## src/rtl/fft_unload_if.sv

```systemverilog
// fft_unload_if
//   Bundles the FFT unload sequencer's control, mux-select and output stream
//   signals.
//   master : sequencer side (drives busy/done/sel and the m_* stream outputs)
//   slave  : environment side (drives start, mux_data, m_ready)
//   start/busy/done   control handshake
//   sel/mux_data      select to / data from the FFT output mux
//   m_data/m_valid/m_ready/m_last/m_index   output stream
interface fft_unload_if #(
  parameter int DATA_WIDTH = 8
);
  logic                  start;
  logic                  busy;
  logic                  done;
  logic [10:0]           sel;
  logic [DATA_WIDTH-1:0] mux_data;
  logic [DATA_WIDTH-1:0] m_data;
  logic                  m_valid;
  logic                  m_ready;
  logic                  m_last;
  logic [10:0]           m_index;

  modport master (
    input  start, mux_data, m_ready,
    output busy, done, sel, m_data, m_valid, m_last, m_index
  );

  modport slave (
    output start, mux_data, m_ready,
    input  busy, done, sel, m_data, m_valid, m_last, m_index
  );
endinterface

```

## src/rtl/fft_unload_sequencer.sv

```systemverilog
// fft_unload_sequencer
//   Walks the 2048-entry FFT output mux, converts the mux's fixed read latency
//   into a valid/ready stream through a small first-word-fall-through FIFO.
//   Ports: clk, rst_n (async active-low), bus (fft_unload_if.master):
//     start in, busy/done out, sel out (registered mux select), mux_data in,
//     m_data/m_valid/m_last/m_index out, m_ready in.
//   Optional build macro FFT_UNLOAD_BITREV_EN: select is the 11-bit
//   bit-reversal of the issue counter; otherwise select equals the counter.
//
//   state | meaning
//   IDLE  | waiting for start (start-accept edge is the first issue)
//   RUN   | issuing selects while credits allow, until index 2047 issued
//   DRAIN | waiting for the last beat to leave the FIFO, then pulse done
module fft_unload_sequencer #(
  parameter int DATA_WIDTH  = 8,
  parameter int MUX_LATENCY = 3,
  parameter int FIFO_DEPTH  = 4
) (
  input logic         clk,
  input logic         rst_n,
  fft_unload_if.master bus
);
  localparam int AW = $clog2(FIFO_DEPTH);
  localparam int CW = $clog2(FIFO_DEPTH + 1);

  typedef enum logic [1:0] {IDLE, RUN, DRAIN} state_t;

  state_t          state;
  logic [11:0]     cnt;
  logic            issue_v;
  logic [10:0]     issue_idx;
  logic [10:0]     sel_q;
  logic            busy_q;
  logic            done_q;
  logic [CW-1:0]   credit;
  logic [CW-1:0]   credit_nxt;
  logic            issue;
  logic            pop;

  logic [MUX_LATENCY-1:0] pipe_v;
  logic [10:0]            pipe_idx [MUX_LATENCY];

  logic [DATA_WIDTH-1:0] mem_data [FIFO_DEPTH];
  logic [10:0]           mem_idx  [FIFO_DEPTH];
  logic                  mem_last [FIFO_DEPTH];
  logic [AW:0]           wr_ptr;
  logic [AW:0]           rd_ptr;
  logic [AW:0]           fifo_count;
  logic                  fifo_wr;

  function automatic logic [10:0] sel_map(input logic [10:0] idx);
`ifdef FFT_UNLOAD_BITREV_EN
    logic [10:0] r;
    for (int i = 0; i < 11; i++) r[i] = idx[10-i];
    return r;
`else
    return idx;
`endif
  endfunction

  assign fifo_count = wr_ptr - rd_ptr;
  assign fifo_wr    = pipe_v[MUX_LATENCY-1];
  assign pop        = bus.m_valid && bus.m_ready;

  // A pop on this edge frees a credit in time for an issue on the same edge.
  always_comb begin
    issue = 1'b0;
    case (state)
      IDLE:    issue = bus.start;
      RUN:     issue = !cnt[11] && ((credit < CW'(FIFO_DEPTH)) || pop);
      default: issue = 1'b0;
    endcase
  end

  assign credit_nxt = credit + CW'(issue) - CW'(pop);

  always_ff @(posedge clk or negedge rst_n) begin
    if (!rst_n) begin
      state     <= IDLE;
      cnt       <= '0;
      issue_v   <= 1'b0;
      issue_idx <= '0;
      sel_q     <= '0;
      busy_q    <= 1'b0;
      done_q    <= 1'b0;
      credit    <= '0;
    end else begin
      done_q  <= 1'b0;
      issue_v <= issue;
      credit  <= credit_nxt;
      if (issue) begin
        sel_q     <= sel_map(cnt[10:0]);
        issue_idx <= cnt[10:0];
        cnt       <= cnt + 12'd1;
      end
      case (state)
        IDLE: begin
          if (bus.start) begin
            state  <= RUN;
            busy_q <= 1'b1;
          end
        end
        RUN: begin
          if (issue && cnt == 12'd2047) state <= DRAIN;
        end
        DRAIN: begin
          if (credit_nxt == '0) begin
            state  <= IDLE;
            done_q <= 1'b1;
            busy_q <= 1'b0;
            cnt    <= '0;
          end
        end
        default: state <= IDLE;
      endcase
    end
  end

  // Valid/index delay line matching the mux read latency.
  always_ff @(posedge clk or negedge rst_n) begin
    if (!rst_n) begin
      pipe_v <= '0;
      for (int i = 0; i < MUX_LATENCY; i++) pipe_idx[i] <= '0;
    end else begin
      pipe_v[0]   <= issue_v;
      pipe_idx[0] <= issue_idx;
      for (int i = 1; i < MUX_LATENCY; i++) begin
        pipe_v[i]   <= pipe_v[i-1];
        pipe_idx[i] <= pipe_idx[i-1];
      end
    end
  end

  // Storage is cleared on reset so the head reads as zero when empty.
  always_ff @(posedge clk or negedge rst_n) begin
    if (!rst_n) begin
      wr_ptr <= '0;
      rd_ptr <= '0;
      for (int i = 0; i < FIFO_DEPTH; i++) begin
        mem_data[i] <= '0;
        mem_idx[i]  <= '0;
        mem_last[i] <= 1'b0;
      end
    end else begin
      if (fifo_wr) begin
        mem_data[wr_ptr[AW-1:0]] <= bus.mux_data;
        mem_idx[wr_ptr[AW-1:0]]  <= pipe_idx[MUX_LATENCY-1];
        mem_last[wr_ptr[AW-1:0]] <= (pipe_idx[MUX_LATENCY-1] == 11'd2047);
        wr_ptr                   <= wr_ptr + 1'b1;
      end
      if (pop) rd_ptr <= rd_ptr + 1'b1;
    end
  end

  assign bus.sel     = sel_q;
  assign bus.busy    = busy_q;
  assign bus.done    = done_q;
  assign bus.m_valid = (wr_ptr != rd_ptr);
  assign bus.m_data  = mem_data[rd_ptr[AW-1:0]];
  assign bus.m_index = mem_idx[rd_ptr[AW-1:0]];
  assign bus.m_last  = bus.m_valid && mem_last[rd_ptr[AW-1:0]];

  a_no_overflow: assert property (@(posedge clk) disable iff (!rst_n)
    !(fifo_wr && !pop && fifo_count == (AW+1)'(FIFO_DEPTH)));
  a_credit_bound: assert property (@(posedge clk) disable iff (!rst_n)
    credit <= CW'(FIFO_DEPTH));
endmodule

```

## src/flat_wrapper.sv

```systemverilog
// flat-port wrapper written by rule: the top's interface ports become plain ports
module fft_unload_sequencer_flat 
#(
  parameter int DATA_WIDTH  = 8,
  parameter int MUX_LATENCY = 3,
  parameter int FIFO_DEPTH  = 4
)
  (clk, rst_n, bus_start, bus_mux_data, bus_m_ready, bus_busy, bus_done, bus_sel, bus_m_data, bus_m_valid, bus_m_last, bus_m_index);
  fft_unload_if #(.DATA_WIDTH(DATA_WIDTH)) bus_i ();
  input logic clk;
  input logic rst_n;
  input wire logic [$bits(bus_i.start)-1:0] bus_start;
  input wire logic [$bits(bus_i.mux_data)-1:0] bus_mux_data;
  input wire logic [$bits(bus_i.m_ready)-1:0] bus_m_ready;
  output wire logic [$bits(bus_i.busy)-1:0] bus_busy;
  output wire logic [$bits(bus_i.done)-1:0] bus_done;
  output wire logic [$bits(bus_i.sel)-1:0] bus_sel;
  output wire logic [$bits(bus_i.m_data)-1:0] bus_m_data;
  output wire logic [$bits(bus_i.m_valid)-1:0] bus_m_valid;
  output wire logic [$bits(bus_i.m_last)-1:0] bus_m_last;
  output wire logic [$bits(bus_i.m_index)-1:0] bus_m_index;
  assign bus_i.start = bus_start;
  assign bus_i.mux_data = bus_mux_data;
  assign bus_i.m_ready = bus_m_ready;
  assign bus_busy = bus_i.busy;
  assign bus_done = bus_i.done;
  assign bus_sel = bus_i.sel;
  assign bus_m_data = bus_i.m_data;
  assign bus_m_valid = bus_i.m_valid;
  assign bus_m_last = bus_i.m_last;
  assign bus_m_index = bus_i.m_index;
  fft_unload_sequencer #(.DATA_WIDTH(DATA_WIDTH), .MUX_LATENCY(MUX_LATENCY), .FIFO_DEPTH(FIFO_DEPTH)) u_core (.clk(clk), .rst_n(rst_n), .bus(bus_i));
endmodule
```

## config.mk

```make
export PLATFORM = asap7
export DESIGN_NAME = fft_unload_sequencer_flat
export DESIGN_NICKNAME = d
export VERILOG_FILES = /design/src/rtl/fft_unload_if.sv /design/src/rtl/fft_unload_sequencer.sv /design/src/flat_wrapper.sv
export SDC_FILE = /design/constraint.sdc
export NUM_CORES = 1
export LEC_CHECK = 0
export BUFFER_PORTS_ARGS = -buffer_cell BUFx4_ASAP7_75t_R
export CAP_MARGIN = 20
export CORE_UTILIZATION = 52
export CORNER = WC
export DETAILED_ROUTE_END_ITERATION = 6
export GPL_ROUTABILITY_DRIVEN = 0
export PLACE_DENSITY = 0.73
export SYNTH_ARGS = -nofsm -noshare
export SYNTH_HDL_FRONTEND = slang
export SYNTH_SLANG_ARGS = --single-unit
```

## constraint.sdc

```tcl
# times in ps, capacitances in fF
create_clock -name clk -period 860 [get_ports clk]
set_input_delay 86 -clock clk [delete_from_list [all_inputs] [get_ports clk]]
set_output_delay 86 -clock clk [all_outputs]
set_load 5 [all_outputs]
```

==> metrics <==
outcome=completed; cell row count=51; crit path max fanout=22; GR Util M2=19.6%; leading area contributor after synthesis=DFFASRHQNx1; Longest Clk Path Bufs=2; WL per Instance=1.77 um; DR vias/cell=6.45; f_max=1.34 GHz; PnR Total Power=0.000933 W; Final Max Tran Viols=0; DR vias=6131; Worst EP arrival=658 ps; CP Class=flop to primary output; slew margin rel.=19.5%; CTS resizes=0; IO Count=46; Synth area leaders=DFFASRHQNx1, AO21x1, NAND2x1; Syn. warnings=1; Post-Syn Area per Cell=0.157 um2; Cell Area, Synth=100 um2; synth unique cells=28; Top Usage Layer GRT=M2; fraction of layout cells with a size suffix above 1=25.7%; CTS H-Tree Depth=4; GRT overflow=0; main flop type after synthesis=DFFASRHQNx1; final setup slack of the worst path=116 ps; Detailed Route WL=1680 um; Num CTS Buffers=17; pin count of the biggest net entering global routing=94; first-pass GRT wire length=2770 um; Setup Buffers After CTS=0; final instance area=118 um2; max_cap viols=0; Period minus WS final=744 ps; core area=190 um2; Finished Core Util=62.2%; first-pass iteration count of the detailed router=4; RSZ-0062 raised after global routing=false; Die H=15.9 um; CTS tree=done; area grow syn2layout=17.9%; NumNets Final=849; post-synthesis cell count=640; Seq/Total Area, Yosys=57.8%; Final setup viols=0; Reg clk slew, reported paths=22 ps; PD cells=7880 nW/um2; clk sink count=153; antenna viol nets, final=0; Yosys top cell area share=57.8%; port buffer count=45; Initial Utilization=52.7%; cts hold-fix bufs=1; GR M3 Demand/Resource=17.8%; Crit path required time=774 ps; worst IR drop on VDD=0.00218 V; leakage=1040 nW; setup total negative slack=0 ps; Yosys reg bits=153; GRT Total Usage=8.66%; Final Hold Viols=0; Hold WC Path Type=input port to flop; Starting DRT DRC Count=203; leading cell types by count after synthesis=DFFASRHQNx1, INVx1, AO21x1; Tcrit/Tclk final=86.5%; CP Launch Type=flop; CP Capture Type=primary output; Slew @ Worst Pin=258 ps; async set or reset register ratio after synthesis=100%; drt drc=0; register area=58.0 um2; die area=253 um2; vias in the first global route=5732; clock latency on the worst-skew pair=123 ps; Multi-input gate area=35.4 um2; grt M4 use=2.47%; Antenna diodes=0; DP Wirelength=1090 um; root buffer cell=BUFx4; skew final=7.59 ps; most common cell in the netlist=DFFASRHQNx1; Die W=15.9 um; DP Worst Slack=145 ps; fillcell total=969; Placed Area=112 um2
[worst max-delay path, stage by stage, from the launching register on]
cell	delay, ps
DFFASRHQNx1	96
BUFx2	96
INVx1	137
OA211x2	112
AO21x1	39
BUFx4	50
[registers in the layout (all words and copies together) (netlist names)]
signal / cells
u_core.wr_ptr: 3
u_core.credit: 3
u_core.issue_v: 1
u_core.cnt: 12
u_core.issue_idx: 11
u_core.rd_ptr: 3
u_core.bus.done: 1
u_core.bus.busy: 1
u_core.pipe_idx: 33
u_core.pipe_v: 3
u_core.mem_data: 32
u_core.state: 2
u_core.mem_idx: 44
u_core.mem_last: 4
[path summary, 6_finish.rpt]
kind | from | end | slack [ps] | depth (start not counted)
hold reg to reg | u_core.pipe_idx[12]$_DFF_PN0_ | u_core.pipe_idx[1]$_DFF_PN0_ | 60 | 1
min in group asynchronous | rst_n | u_core.mem_data[20]$_DFFE_PN0P_ | 18 | 2
setup / recovery | u_core.rd_ptr[0]$_DFFE_PN0P_ | bus_m_index[0] | 116 | 5
setup reg to reg | u_core.wr_ptr[0]$_DFFE_PN0P_ | u_core.cnt[0]$_DFF_PN0_ | 140 | 12
hold / removal | bus_mux_data[5] | u_core.mem_data[13]$_DFFE_PN0P_ | 11 | 2
max in group asynchronous | rst_n | u_core.mem_data[15]$_DFFE_PN0P_ | 600 | 3
[final cells by class]
type,instances,area share [%]
repair buffers,62,5.04
multi-input cells,359,29.9
clock buffers,25,4.06
tie cells,153,5.65
flip-flops and latches,153,49.0
clock inverters,7,0.517
inverters,90,3.34
well taps,102,2.51
[metrics by stage]
stage          cells  hold WS (ps)
2_1_floorplan    792          57.8
3_3_place_gp     911          67.2
3_5_place_dp     911          67.6
4_1_cts          944          3.28
5_1_grt          951         0.934
6_report         951          10.6
[logic make-up after synthesis]
family                     after synthesis  synth area share [%]
DFF                                    153                  57.8
xor gates and xnor gates                17                  2.76
adders and majority gates                1                 0.203
AOI/OAI and AO/OA                      165                  16.7
and+or+nand+nor                        176                  15.6
other                                    1                0.0436
buffers and inverters                  127                  6.93
[metal layers]
| metal | part of all wire (%) | vias to the layer above | wire length [um] |
|---|---|---|---|
| M7 | 0 | - | 0 |
| M6 | 0 | 0 | 0 |
| M5 | 3.0 | 0 | 50 |
| M4 | 9.0 | 48 | 151 |
| M3 | 52 | 339 | 871 |
| M2 | 36 | 3473 | 606 |
| M1 | - | 2271 | - |
[placed cells by master, fill, tap and decap left out, drive strengths merged, types with 11 or more instances in the layout]
master       n
AND2        46
AND3        12
AO21        72
AOI21       26
BUF         87
DFFASRHQN  153
INV         97
NAND2       57
NOR2        40
OA21        37
OA211       23
TIEHI      153
XOR2        11
[report_power, final]
part	internal [W]	total, W	switching [W]	leakage [nW]
logic	0.000207	0.000432	0.000224	544
clock network	0.0000931	0.000155	0.0000614	108
registers	0.000290	0.000346	0.0000560	385
No activity file was read; power rests on OpenSTA's default activity.
